--- config.mk ---
export PLATFORM = ihp-sg13g2
export DESIGN_NAME = vending_controller_flat
export DESIGN_NICKNAME = d
export VERILOG_FILES = /design/src/rtl/vending_controller_pkg.sv /design/src/rtl/vending_controller_if.sv /design/src/rtl/vending_controller_edge_pulse.sv /design/src/rtl/vending_controller.sv /design/src/flat_wrapper.sv
export SDC_FILE = /design/constraint.sdc
export NUM_CORES = 1
export LEC_CHECK = 0
export ABC_AREA = 1
export BUFFER_PORTS_ARGS = -buffer_cell sg13g2_buf_2
export CAP_MARGIN = 20
export CELL_PAD_IN_SITES_DETAIL_PLACEMENT = 0
export CELL_PAD_IN_SITES_GLOBAL_PLACEMENT = 1
export CORE_MARGIN = 20
export CORE_UTILIZATION = 49
export DETAILED_ROUTE_END_ITERATION = 10
export PLACE_DENSITY = 0.91
export SETUP_SLACK_MARGIN = 0.4
export SYNTH_ARGS = -nofsm -noshare
export SYNTH_HDL_FRONTEND = slang
export SYNTH_HIERARCHICAL = 1
export SYNTH_SLANG_ARGS = --single-unit
--- constraint.sdc ---
create_clock -name clk -period 4.3 [get_ports clk]
set_input_delay 0.43 -clock clk [delete_from_list [all_inputs] [get_ports clk]]
set_output_delay 0.43 -clock clk [all_outputs]
set_load 0.02 [all_outputs]
--- src/rtl/vending_controller_pkg.sv ---
// Shared types and defaults for the vending controller: FSM states,
// default price/coin tables and the price lookup helper.
package vending_pkg;

  typedef enum logic [1:0] {
    IDLE   = 2'd0,
    SELECT = 2'd1,
    VEND   = 2'd2,
    CHANGE = 2'd3
  } state_t;

  localparam int DEF_NUM_ITEMS = 5;
  localparam int DEF_CREDIT_W  = 7;

  // item0 sits in the low slice: item0=7, item1=5, item2=6, item3=10, item4=8
  localparam logic [DEF_NUM_ITEMS*DEF_CREDIT_W-1:0] DEF_PRICES =
    {7'd8, 7'd10, 7'd6, 7'd5, 7'd7};
  localparam logic [4*DEF_CREDIT_W-1:0] DEF_COIN_VAL =
    {7'd20, 7'd10, 7'd5, 7'd1};

  // Generic over width: caller zero-extends the table and keeps the low credit_w bits.
  function automatic logic [15:0] price_of(input logic [255:0] prices,
                                           input int unsigned credit_w,
                                           input int unsigned idx);
    logic [255:0] sh;
    sh = prices >> (idx * credit_w);
    return sh[15:0] & ((16'd1 << credit_w) - 16'd1);
  endfunction

endpackage

--- src/rtl/vending_controller_if.sv ---
// Front-panel bundle: raw switches/buttons in, credit/selection/pulse outputs back.
interface vending_controller_if #(
  parameter int NUM_ITEMS = 5,
  parameter int CREDIT_W  = 7
);
  localparam int IDX_W = $clog2(NUM_ITEMS);

  logic [3:0]           coin_sw;
  logic                 btn_left;
  logic                 btn_right;
  logic                 btn_confirm;
  logic                 btn_refund;
  logic [CREDIT_W-1:0]  credit;
  logic [IDX_W-1:0]     sel_idx;
  logic [CREDIT_W-1:0]  sel_price;
  logic [NUM_ITEMS-1:0] avail;
  logic [NUM_ITEMS-1:0] sel_led;
  logic                 vend_valid;
  logic [IDX_W-1:0]     vend_item;
  logic                 change_valid;
  logic [CREDIT_W-1:0]  change_amount;
  logic                 deny;
  logic                 coin_reject;

  modport master (
    output coin_sw, btn_left, btn_right, btn_confirm, btn_refund,
    input  credit, sel_idx, sel_price, avail, sel_led, vend_valid, vend_item,
           change_valid, change_amount, deny, coin_reject
  );

  modport slave (
    input  coin_sw, btn_left, btn_right, btn_confirm, btn_refund,
    output credit, sel_idx, sel_price, avail, sel_led, vend_valid, vend_item,
           change_valid, change_amount, deny, coin_reject
  );

endinterface

--- src/rtl/vending_controller_edge_pulse.sv ---
// Two-flop synchroniser plus rising-edge detector; pulse_o is high for one
// cycle per low-to-high transition, history cleared by reset.
module edge_pulse #(
  parameter int WIDTH = 4
) (
  input  logic             clk,
  input  logic             rst,
  input  logic [WIDTH-1:0] d_i,
  output logic [WIDTH-1:0] pulse_o
);

  logic [WIDTH-1:0] meta_q;
  logic [WIDTH-1:0] sync_q;
  logic [WIDTH-1:0] prev_q;

  always_ff @(posedge clk) begin
    if (!rst) begin
      meta_q <= '0;
      sync_q <= '0;
      prev_q <= '0;
    end else begin
      meta_q <= d_i;
      sync_q <= meta_q;
      prev_q <= sync_q;
    end
  end

  assign pulse_o = sync_q & ~prev_q;

endmodule

--- src/rtl/vending_controller.sv ---
// Vending-machine core: coin credit with saturation, product browsing,
// purchase/deny, refund with change, and a blinking selection LED.
module vending_controller
  import vending_pkg::*;
#(
  parameter int NUM_ITEMS  = DEF_NUM_ITEMS,
  parameter int CREDIT_W   = DEF_CREDIT_W,
  parameter int MAX_CREDIT = 99,
  parameter logic [NUM_ITEMS*CREDIT_W-1:0] PRICES   = DEF_PRICES,
  parameter logic [4*CREDIT_W-1:0]         COIN_VAL = DEF_COIN_VAL,
  parameter int BLINK_DIV  = 25_000_000
) (
  input  logic                 clk,
  input  logic                 rst,
  vending_controller_if.slave  bus
);

  localparam int IDX_W   = $clog2(NUM_ITEMS);
  localparam int BLINK_W = (BLINK_DIV > 1) ? $clog2(BLINK_DIV) : 1;
  localparam logic [CREDIT_W:0] MAX_C = (CREDIT_W+1)'(MAX_CREDIT);

  state_t               state_q;
  logic [CREDIT_W-1:0]  credit_q;
  logic [IDX_W-1:0]     sel_q;
  logic                 vend_valid_q, change_valid_q, deny_q, coin_reject_q;
  logic [IDX_W-1:0]     vend_item_q;
  logic [CREDIT_W-1:0]  change_amount_q;
  logic [BLINK_W-1:0]   blink_cnt_q;
  logic                 phase_q;

  logic [3:0] coin_pls;
  logic [3:0] btn_pls;

  edge_pulse #(.WIDTH(4)) u_coin_edge (
    .clk     (clk),
    .rst     (rst),
    .d_i     (bus.coin_sw),
    .pulse_o (coin_pls)
  );

  edge_pulse #(.WIDTH(4)) u_btn_edge (
    .clk     (clk),
    .rst     (rst),
    .d_i     ({bus.btn_refund, bus.btn_confirm, bus.btn_right, bus.btn_left}),
    .pulse_o (btn_pls)
  );

  logic                 left_e, right_e, confirm_e, refund_e;
  logic                 coin_any, coin_multi, coin_fits, nav_ok;
  logic [CREDIT_W-1:0]  coin_val;
  logic [CREDIT_W:0]    coin_sum;
  logic [IDX_W-1:0]     nav_d;
  logic [15:0]          price_w;
  logic [CREDIT_W-1:0]  sel_price_c;
  logic [NUM_ITEMS-1:0] avail_c;

  assign {refund_e, confirm_e, right_e, left_e} = btn_pls;

  // Lowest set coin bit wins; any additional bits are rejected together.
  always_comb begin
    coin_val = '0;
    for (int j = 3; j >= 0; j--) begin
      if (coin_pls[j]) coin_val = COIN_VAL[j*CREDIT_W +: CREDIT_W];
    end
  end

  assign coin_any   = |coin_pls;
  assign coin_multi = (coin_pls & (coin_pls - 4'd1)) != 4'd0;
  assign coin_sum   = {1'b0, credit_q} + {1'b0, coin_val};
  assign coin_fits  = coin_sum <= MAX_C;

  assign nav_ok = left_e ^ right_e;
  always_comb begin
    nav_d = sel_q;
    if (right_e) nav_d = (sel_q == IDX_W'(NUM_ITEMS-1)) ? '0 : sel_q + IDX_W'(1);
    else if (left_e) nav_d = (sel_q == '0) ? IDX_W'(NUM_ITEMS-1) : sel_q - IDX_W'(1);
  end

  assign price_w     = price_of(256'(PRICES), CREDIT_W, 32'(sel_q));
  assign sel_price_c = price_w[CREDIT_W-1:0];

  always_comb begin
    avail_c = '0;
    for (int i = 0; i < NUM_ITEMS; i++) begin
      avail_c[i] = credit_q >= PRICES[i*CREDIT_W +: CREDIT_W];
    end
  end

  always_ff @(posedge clk) begin
    if (!rst) begin
      state_q         <= IDLE;
      credit_q        <= '0;
      sel_q           <= '0;
      vend_valid_q    <= 1'b0;
      vend_item_q     <= '0;
      change_valid_q  <= 1'b0;
      change_amount_q <= '0;
      deny_q          <= 1'b0;
      coin_reject_q   <= 1'b0;
      blink_cnt_q     <= '0;
      phase_q         <= 1'b0;
    end else begin
      vend_valid_q   <= 1'b0;
      change_valid_q <= 1'b0;
      deny_q         <= 1'b0;
      coin_reject_q  <= 1'b0;

      if (blink_cnt_q == BLINK_W'(BLINK_DIV-1)) begin
        blink_cnt_q <= '0;
        phase_q     <= ~phase_q;
      end else begin
        blink_cnt_q <= blink_cnt_q + BLINK_W'(1);
      end

      case (state_q)
        IDLE: begin
          if (coin_any) begin
            if (coin_fits) begin
              credit_q <= coin_sum[CREDIT_W-1:0];
              state_q  <= SELECT;
            end
            coin_reject_q <= coin_multi || !coin_fits;
          end else if (nav_ok) begin
            sel_q <= nav_d;
          end
        end
        SELECT: begin
          if (refund_e) begin
            state_q       <= CHANGE;
            coin_reject_q <= coin_any;
          end else if (confirm_e) begin
            coin_reject_q <= coin_any;
            if (credit_q >= sel_price_c) begin
              credit_q <= credit_q - sel_price_c;
              state_q  <= VEND;
            end else begin
              deny_q <= 1'b1;
            end
          end else if (coin_any) begin
            if (coin_fits) credit_q <= coin_sum[CREDIT_W-1:0];
            coin_reject_q <= coin_multi || !coin_fits;
          end else if (nav_ok) begin
            sel_q <= nav_d;
          end
        end
        // Pulses are issued on leaving VEND/CHANGE so a reset in that cycle suppresses them.
        VEND: begin
          vend_valid_q  <= 1'b1;
          vend_item_q   <= sel_q;
          state_q       <= (credit_q != '0) ? SELECT : IDLE;
          coin_reject_q <= coin_any;
        end
        CHANGE: begin
          change_valid_q  <= 1'b1;
          change_amount_q <= credit_q;
          credit_q        <= '0;
          state_q         <= IDLE;
          coin_reject_q   <= coin_any;
        end
        default: state_q <= IDLE;
      endcase
    end
  end

  assign bus.credit        = credit_q;
  assign bus.sel_idx       = sel_q;
  assign bus.sel_price     = sel_price_c;
  assign bus.avail         = avail_c;
  assign bus.sel_led       = (state_q == SELECT && phase_q) ? (NUM_ITEMS'(1) << sel_q) : '0;
  assign bus.vend_valid    = vend_valid_q;
  assign bus.vend_item     = vend_item_q;
  assign bus.change_valid  = change_valid_q;
  assign bus.change_amount = change_amount_q;
  assign bus.deny          = deny_q;
  assign bus.coin_reject   = coin_reject_q;

endmodule
--- src/flat_wrapper.sv ---
// flat-port wrapper written by rule: the top's interface ports become plain ports
module vending_controller_flat import vending_pkg::*;
#(
  parameter int NUM_ITEMS  = DEF_NUM_ITEMS,
  parameter int CREDIT_W   = DEF_CREDIT_W,
  parameter int MAX_CREDIT = 99,
  parameter logic [NUM_ITEMS*CREDIT_W-1:0] PRICES   = DEF_PRICES,
  parameter logic [4*CREDIT_W-1:0]         COIN_VAL = DEF_COIN_VAL,
  parameter int BLINK_DIV  = 25_000_000
)
  (clk, rst, bus_coin_sw, bus_btn_left, bus_btn_right, bus_btn_confirm, bus_btn_refund, bus_credit, bus_sel_idx, bus_sel_price, bus_avail, bus_sel_led, bus_vend_valid, bus_vend_item, bus_change_valid, bus_change_amount, bus_deny, bus_coin_reject);
  vending_controller_if #(.NUM_ITEMS(NUM_ITEMS), .CREDIT_W(CREDIT_W)) bus_i ();
  input  logic clk;
  input  logic rst;
  input wire logic [$bits(bus_i.coin_sw)-1:0] bus_coin_sw;
  input wire logic [$bits(bus_i.btn_left)-1:0] bus_btn_left;
  input wire logic [$bits(bus_i.btn_right)-1:0] bus_btn_right;
  input wire logic [$bits(bus_i.btn_confirm)-1:0] bus_btn_confirm;
  input wire logic [$bits(bus_i.btn_refund)-1:0] bus_btn_refund;
  output wire logic [$bits(bus_i.credit)-1:0] bus_credit;
  output wire logic [$bits(bus_i.sel_idx)-1:0] bus_sel_idx;
  output wire logic [$bits(bus_i.sel_price)-1:0] bus_sel_price;
  output wire logic [$bits(bus_i.avail)-1:0] bus_avail;
  output wire logic [$bits(bus_i.sel_led)-1:0] bus_sel_led;
  output wire logic [$bits(bus_i.vend_valid)-1:0] bus_vend_valid;
  output wire logic [$bits(bus_i.vend_item)-1:0] bus_vend_item;
  output wire logic [$bits(bus_i.change_valid)-1:0] bus_change_valid;
  output wire logic [$bits(bus_i.change_amount)-1:0] bus_change_amount;
  output wire logic [$bits(bus_i.deny)-1:0] bus_deny;
  output wire logic [$bits(bus_i.coin_reject)-1:0] bus_coin_reject;
  assign bus_i.coin_sw = bus_coin_sw;
  assign bus_i.btn_left = bus_btn_left;
  assign bus_i.btn_right = bus_btn_right;
  assign bus_i.btn_confirm = bus_btn_confirm;
  assign bus_i.btn_refund = bus_btn_refund;
  assign bus_credit = bus_i.credit;
  assign bus_sel_idx = bus_i.sel_idx;
  assign bus_sel_price = bus_i.sel_price;
  assign bus_avail = bus_i.avail;
  assign bus_sel_led = bus_i.sel_led;
  assign bus_vend_valid = bus_i.vend_valid;
  assign bus_vend_item = bus_i.vend_item;
  assign bus_change_valid = bus_i.change_valid;
  assign bus_change_amount = bus_i.change_amount;
  assign bus_deny = bus_i.deny;
  assign bus_coin_reject = bus_i.coin_reject;
  vending_controller #(.NUM_ITEMS(NUM_ITEMS), .CREDIT_W(CREDIT_W), .MAX_CREDIT(MAX_CREDIT), .PRICES(PRICES), .COIN_VAL(COIN_VAL), .BLINK_DIV(BLINK_DIV)) u_core (.clk(clk), .rst(rst), .bus(bus_i));
endmodule
==> results of run 1 <==
==> stage by stage <==
stage	hold slack (ns)	utilization
detailed placement	0.247	0.568
CTS	0.229	0.594
finish	0.243	0.594
floorplan	0.243	-
global placement	0.244	0.568
global route	0.215	0.594
==> worst paths after layout <==
check / endpoint / slack [ns] / cells after the start
min reg2reg: u_core/u_btn_edge/sync_q[3] / 0.25 / 2
max: u_core/bus.credit[5] / 2.35 / 14
min: u_core/u_coin_edge/meta_q[0] / 0.24 / 3
max reg2reg: u_core/bus.credit[5] / 2.35 / 14
==> layer usage <==
metal   wire (um)  track usage  part of all wire  vias up
Metal5          0            0                 0        -
Metal4        330      0.00152             0.026        0
Metal3       5310        0.106              0.42       64
Metal2       7080        0.168              0.56     1441
Metal1          -            -                 -     1917
==> cell usage after synthesis (5+ instances only) <==
master	n	share of area
nand2_2	30	0.043
xor2_1	5	0.0095
a21oi_1	31	0.037
xnor2_1	5	0.0095
nand3_1	22	0.026
nor3_1	25	0.030
dfrbpq_1	80	0.51
nor2b_1	5	0.0059
buf_1	9	0.0085
nand4_1	8	0.011
inv_2	6	0.0057
o21ai_1	36	0.043
nor3_2	6	0.013
inv_1	87	0.062
nor2_1	64	0.061
nand2_1	74	0.070
==> power by group <==
part / switching (mW) / internal (mW)
logic: 0.132 / 0.0670
clock network: 0.179 / 0.280
registers: 0.0227 / 1.05
total: 0.334 / 1.39
==> worst min-delay path, cell delays in order <==
cell and delay, ns:
buf_2 0.06, nand2_2 0.03, inv_2 0.02
==> layout make-up <==
| class | instances | area (sq um) |
|---|---|---|
| fillers | 838 | 6120 |
| flip-flops and latches | 80 | 3920 |
| multi-input cells | 332 | 2980 |
| tie cells | 83 | 602 |
| inverters | 97 | 561 |
| repair buffers | 59 | 513 |
| clock buffers | 17 | 392 |
==> cell usage in the layout, fill, tap and decap left out, types with 12 or more instances in the layout <==
cell | synthesis | routed
nand2_1 | 74 | 74
buf_2 | 1 | 47
buf_1 | 9 | 12
buf_8 | 0 | 16
dfrbpq_1 | 80 | 80
nor2_1 | 64 | 64
tiehi | 3 | 80
nor3_1 | 25 | 25
a21oi_1 | 31 | 31
inv_1 | 87 | 87
nand3_1 | 22 | 22
nand2_2 | 30 | 30
o21ai_1 | 36 | 36
==> cells by family (layout without fill, tap and decap cells) <==
group                  after synthesis  after routing  synth area share
AO/OA/AOI/OAI                       73             73            0.0888
XOR/XNOR                            10             10            0.0190
buffers and inverters              109            173            0.0948
flip-flops                          80             80             0.512
other                                4             83           0.00379
AND/OR/NAND/NOR                    249            249             0.282
==> sequential cells by signal (all words and copies together), names as in the netlist, 4 cells and up <==
name	count
u_core/u_coin_edge/sync_q	4
u_core/bus.change_amount	7
u_core/u_coin_edge/meta_q	4
u_core/blink_cnt_q	25
u_core/u_coin_edge/prev_q	4
u_core/u_btn_edge/prev_q	4
u_core/u_btn_edge/meta_q	4
u_core/bus.credit	7
u_core/u_btn_edge/sync_q	4
u_core/bus.sel_price	4
==> metrics.yaml, run 1 <==
status: "finished with violations"
violations: "fanout limit"
grt_max_degree: 17
rsz0062_at_grt: "no"
htreeDepth: 4
stdcell_count: 668
vdd_drop_max_uv: 3740
synth.ff_latch_count: 80
syn_avg_cell_area_sq_um: 14.6
final-setup-viol-count: 0
numCtsBuffers: 17
tap_cells: 0
first_global_vias: 3510
relSlewSlack: 0.855
worst_slew_pin_slew_ns: 0.363
clock_skew_ns: 0.00392
grt.total_usage: 0.0670
drt-vias-per-instance: 5.12
drv_fanout: 1
crit_family: "simple AND/OR/NAND/NOR gates"
ys_types: 30
die_x_um: 165
min_period_over_period: 0.453
wire_per_inst_um: 19.0
fin_ws_ns: 2.35
path_max_fanout: 8
die-area_sq_um: 27200
nets: 680
num_rows: 32
final.setup.tns_ns: 0
dp_hpwl_um: 10200
synth_flop_cell: "dfrbpq_1"
cts_tree: "done"
ys_seq_area_frac: 0.512
clock_latency_ns: 0.33
worstPathRequired_ns: 4.50
critPathMostFrequentCell: "nand2_1"
stdcell_area_sq_um: 8970
syn_area_sq_um: 7660
cp_num_buf_inv: 1
overflow: 0
p_leak_nw: 417
place_inst: 651
dieHeight_um: 165
worstPathArrival_ns: 2.15
hold_violations: 0
synthCells: 525
slew_violations: 0
period_minus_slack_ns: 1.95
start_util: 0.507
cts-root-buf: "buf_4"
ios: 51
crit_chain: "xor2_1 > o21ai_1 > nand2_1 > o21ai_1 > nand2_1 > o21ai_1 > nor2_1 > nand2_1 > nor2_1 > nand2_1 > nand3_1 > inv_1 > nand3b_1 > a21oi_1"
drv_cap: 0
dp_slack_ns: 2.43
worstHoldStart: "bus_coin_sw[0]"
cts_buffer_depth: 2
crit_type: "flip-flop to flip-flop"
placed_area_sq_um: 8580
drt-initial-drc-count: 221
crit_slowest_cell: "nand3_1"
cp-start-kind: "flip-flop"
numPortBuffers: 47
diodes: 0
cts.clk_slew.worst_paths_ns: 0.03
ant_nets: 0
hold_path.class: "input port to flip-flop"
rr_startpoint: "u_core/bus.credit[1]"
vias: 3422
route.detailed.drc: 0
core_area_sq_um: 15100
wl_um: 12700
cts_hold_buffers: 0
p_per_area_nw_per_um2: 193
clock-sinks: 80
yosys_warnings: 6
end_kind: "flip-flop"
firstDrtPassIters: 4
grt_pass1_wl_um: 21000
cts_setup_buffers: 0
crit_path_start: "u_core/bus.credit[1]"
max_freq_mhz: 513
antenna_found_initial: 0
gp_congestion: 0.495
syn2layout_area_growth_pct: 17.2
max_stage_delay_ns: 0.32
final_layout_size_suffix_gt1_frac: 0.172
finalPower_mw: 1.73
cts_resized: 0
Power figures use the tool's default switching activity.
==> run 2, diff against run 1 <==
--- a/config.mk
+++ b/config.mk
@@ -11,9 +11,9 @@
 export CELL_PAD_IN_SITES_DETAIL_PLACEMENT = 0
 export CELL_PAD_IN_SITES_GLOBAL_PLACEMENT = 1
 export CORE_MARGIN = 20
-export CORE_UTILIZATION = 49
+export CORE_UTILIZATION = 41
 export DETAILED_ROUTE_END_ITERATION = 10
-export PLACE_DENSITY = 0.91
+export PLACE_DENSITY = 0.81
 export SETUP_SLACK_MARGIN = 0.4
 export SYNTH_ARGS = -nofsm -noshare
 export SYNTH_HDL_FRONTEND = slang
==> constraint.sdc (replaced) <==
create_clock -name clk -period 1.6 [get_ports clk]
set_input_delay 0.16 -clock clk [delete_from_list [all_inputs] [get_ports clk]]
set_output_delay 0.16 -clock clk [all_outputs]
set_load 0.02 [all_outputs]
==> run 2 against run 1 <==
  * The flow finishes with violations (fanout limit, setup timing)
  * First-iteration DRC count is 4.1% lower
  * Sequential share of layout area decreased by 8.1 points
  * Flip-flop and latch count stayed put
==> metrics.yaml, run 2 (synthesis results as in run 1) <==
status: "finished with violations"
violations: "fanout limit, setup timing"
firstDrtPassIters: 4  # unchanged
largest_register_ff_count: 25  # unchanged
ios: 51  # unchanged
p_leak_nw: 495  # +19%
rsz0062_at_grt: "yes"
htreeDepth: 4  # unchanged
nFillCells: 974  # +16%
p_per_area_nw_per_um2: 460  # +140%
hold_violations: 0  # unchanged
grt.total_usage: 0.0689  # +0.00191
drv_cap: 0  # unchanged
stdcell_count: 860  # +29%
overflow: 0  # unchanged
crit_family: "simple AND/OR/NAND/NOR gates"
route.detailed.drc: 0  # unchanged
grt_pass1_wl_um: 25000  # +19%
diodes: 0  # unchanged
numCtsBuffers: 17  # unchanged
cts-root-buf: "buf_4"
final_common_cell: "buf_1"
final.setup.tns_ns: -0.0522  # -0.0522 ns
syn2layout_area_growth_pct: 44.8
num_rows: 35  # +9.4%
cp-start-kind: "flip-flop"
final_layout_size_suffix_gt1_frac: 0.307  # +0.135
final-setup-viol-count: 3  # +3
max_stage_delay_ns: 0.19  # -0.13 ns
start_util: 0.425  # -0.0827
crit_chain: "nand2_2 > inv_4 > nand2_2 > inv_4 > nand2_2 > inv_4 > nand2_2 > nor2_2 > nand2_2 > nor3_2 > nand2_2 > buf_1 > buf_1 > buf_1 > buf_1 > buf_1 > buf_1 > buf_2 > inv_2 > nor2_2 > nor3_2"
slew_violations: 0  # unchanged
place_inst: 679  # +4.3%
vias: 4209  # +23%
holdWs_ns: 0.0845  # -0.158 ns
r2r_setup_slack_ns: -0.03  # -2.38 ns
antenna_found_initial: 0  # unchanged
wire_per_inst_um: 18.8  # -1.1%
drv_fanout: 1  # unchanged
drt-vias-per-instance: 4.89  # -4.5%
numPortBuffers: 47  # unchanged
die_x_um: 177  # +7.1%
worstPathRequired_ns: 1.81  # -2.69 ns
dieHeight_um: 177  # +7.1%
grt_max_degree: 17  # unchanged
cts_tree: "done"
first_global_vias: 4153  # +18%
core_area_sq_um: 18000  # +19%
finalPower_mw: 5.10  # +190%
clock_latency_ns: 0.33  # about the same
tap_cells: 0  # unchanged
crit_type: "flip-flop to flip-flop"
gp_congestion: 0.502  # +1.4%
drt-initial-drc-count: 212  # -4.1%
period_minus_slack_ns: 1.63  # -0.317 ns
hold_path.class: "input port to flip-flop"
placed_area_sq_um: 8910  # +3.8%
fin_ws_ns: -0.0303  # -2.38 ns
die-area_sq_um: 31200  # +15%
ff_latch_area_sq_um: 3950  # +0.74%
dp_slack_ns: -0.0166  # -2.45 ns
stdcell_area_sq_um: 11100  # +24%
path_max_fanout: 3  # -5
cts.clk_slew.worst_paths_ns: 0.03  # about the same
crit_slowest_cell: "dfrbpq_2"
regMostFlops: "u_core/blink_cnt_q"
worstPathArrival_ns: 1.84  # -0.31 ns
cp_num_buf_inv: 11  # +10
worst_slew_pin_slew_ns: 0.242  # -0.121 ns
min_period_over_period: 1.02  # +0.566
ant_nets: 0  # unchanged
max_freq_mhz: 613  # +19%
multiInputGateArea_sq_um: 3380  # +13%
fin_util: 0.615  # +0.0206
wl_um: 16200  # +27%
cts_buffer_depth: 2  # unchanged
relSlewSlack: 0.903  # +0.0483
clock-sinks: 80  # unchanged
vdd_drop_max_uv: 6090  # +63%
nets: 860  # +26%
clock_skew_ns: 0.0104  # +0.00652 ns
end_kind: "flip-flop"
dp_hpwl_um: 10600  # +3.4%
most-common-layout-cells: "buf_1 (163), tiehi (80), buf_2 (71)"
run 2: worst register-to-register path, delay by kind of cell (launching register included):
| family | cells | stage delay, ns |
|---|---|---|
| simple gates | 10 | 0.70 |
| buf+inv | 11 | 0.61 |
| flops | 1 | 0.19 |
run 2: path summary, 6_finish.rpt:
kind                            cells past startpoint                      endpoint                          from
worst min register to register                      2  u_core/u_coin_edge/sync_q[3]  u_core/u_coin_edge/meta_q[3]
worst max-delay path                               21        u_core/blink_cnt_q[10]         u_core/blink_cnt_q[0]
worst min-delay path                                3         u_core/bus.sel_idx[2]                           rst
worst max register to register                     21        u_core/blink_cnt_q[10]         u_core/blink_cnt_q[0]
run 2: final cells by class:
type,instances,area share
flip-flops and latches,80,0.356
multi-input cells,332,0.305
repair buffers,239,0.187
clock buffers,29,0.0432
tie cells,83,0.0543
inverters,97,0.0546
run 2: power by group:
group | internal, mW | switching [mW]
registers | 2.82 | 0.0499
logic | 0.378 | 0.472
clock network | 0.837 | 0.537
total | 4.04 | 1.06
run 2: metal layers:
layer | vias to the layer above | routed length [um] | global-route usage
Metal2 | 1787 | 8870 | 0.176
Metal3 | 118 | 6550 | 0.105
Metal1 | 2300 | - | -
Metal4 | 4 | 723 | 0.00322
Metal5 | - | 52 | 0
run 2: timing repair:
action	4_1_cts	5_1_grt
endpoints found under the hold margin	8	0
pin swaps	37	40
endpoints found under the setup margin	49	52
hold buffers	8	0
gates resized for setup	56	69
setup buffers	103	41
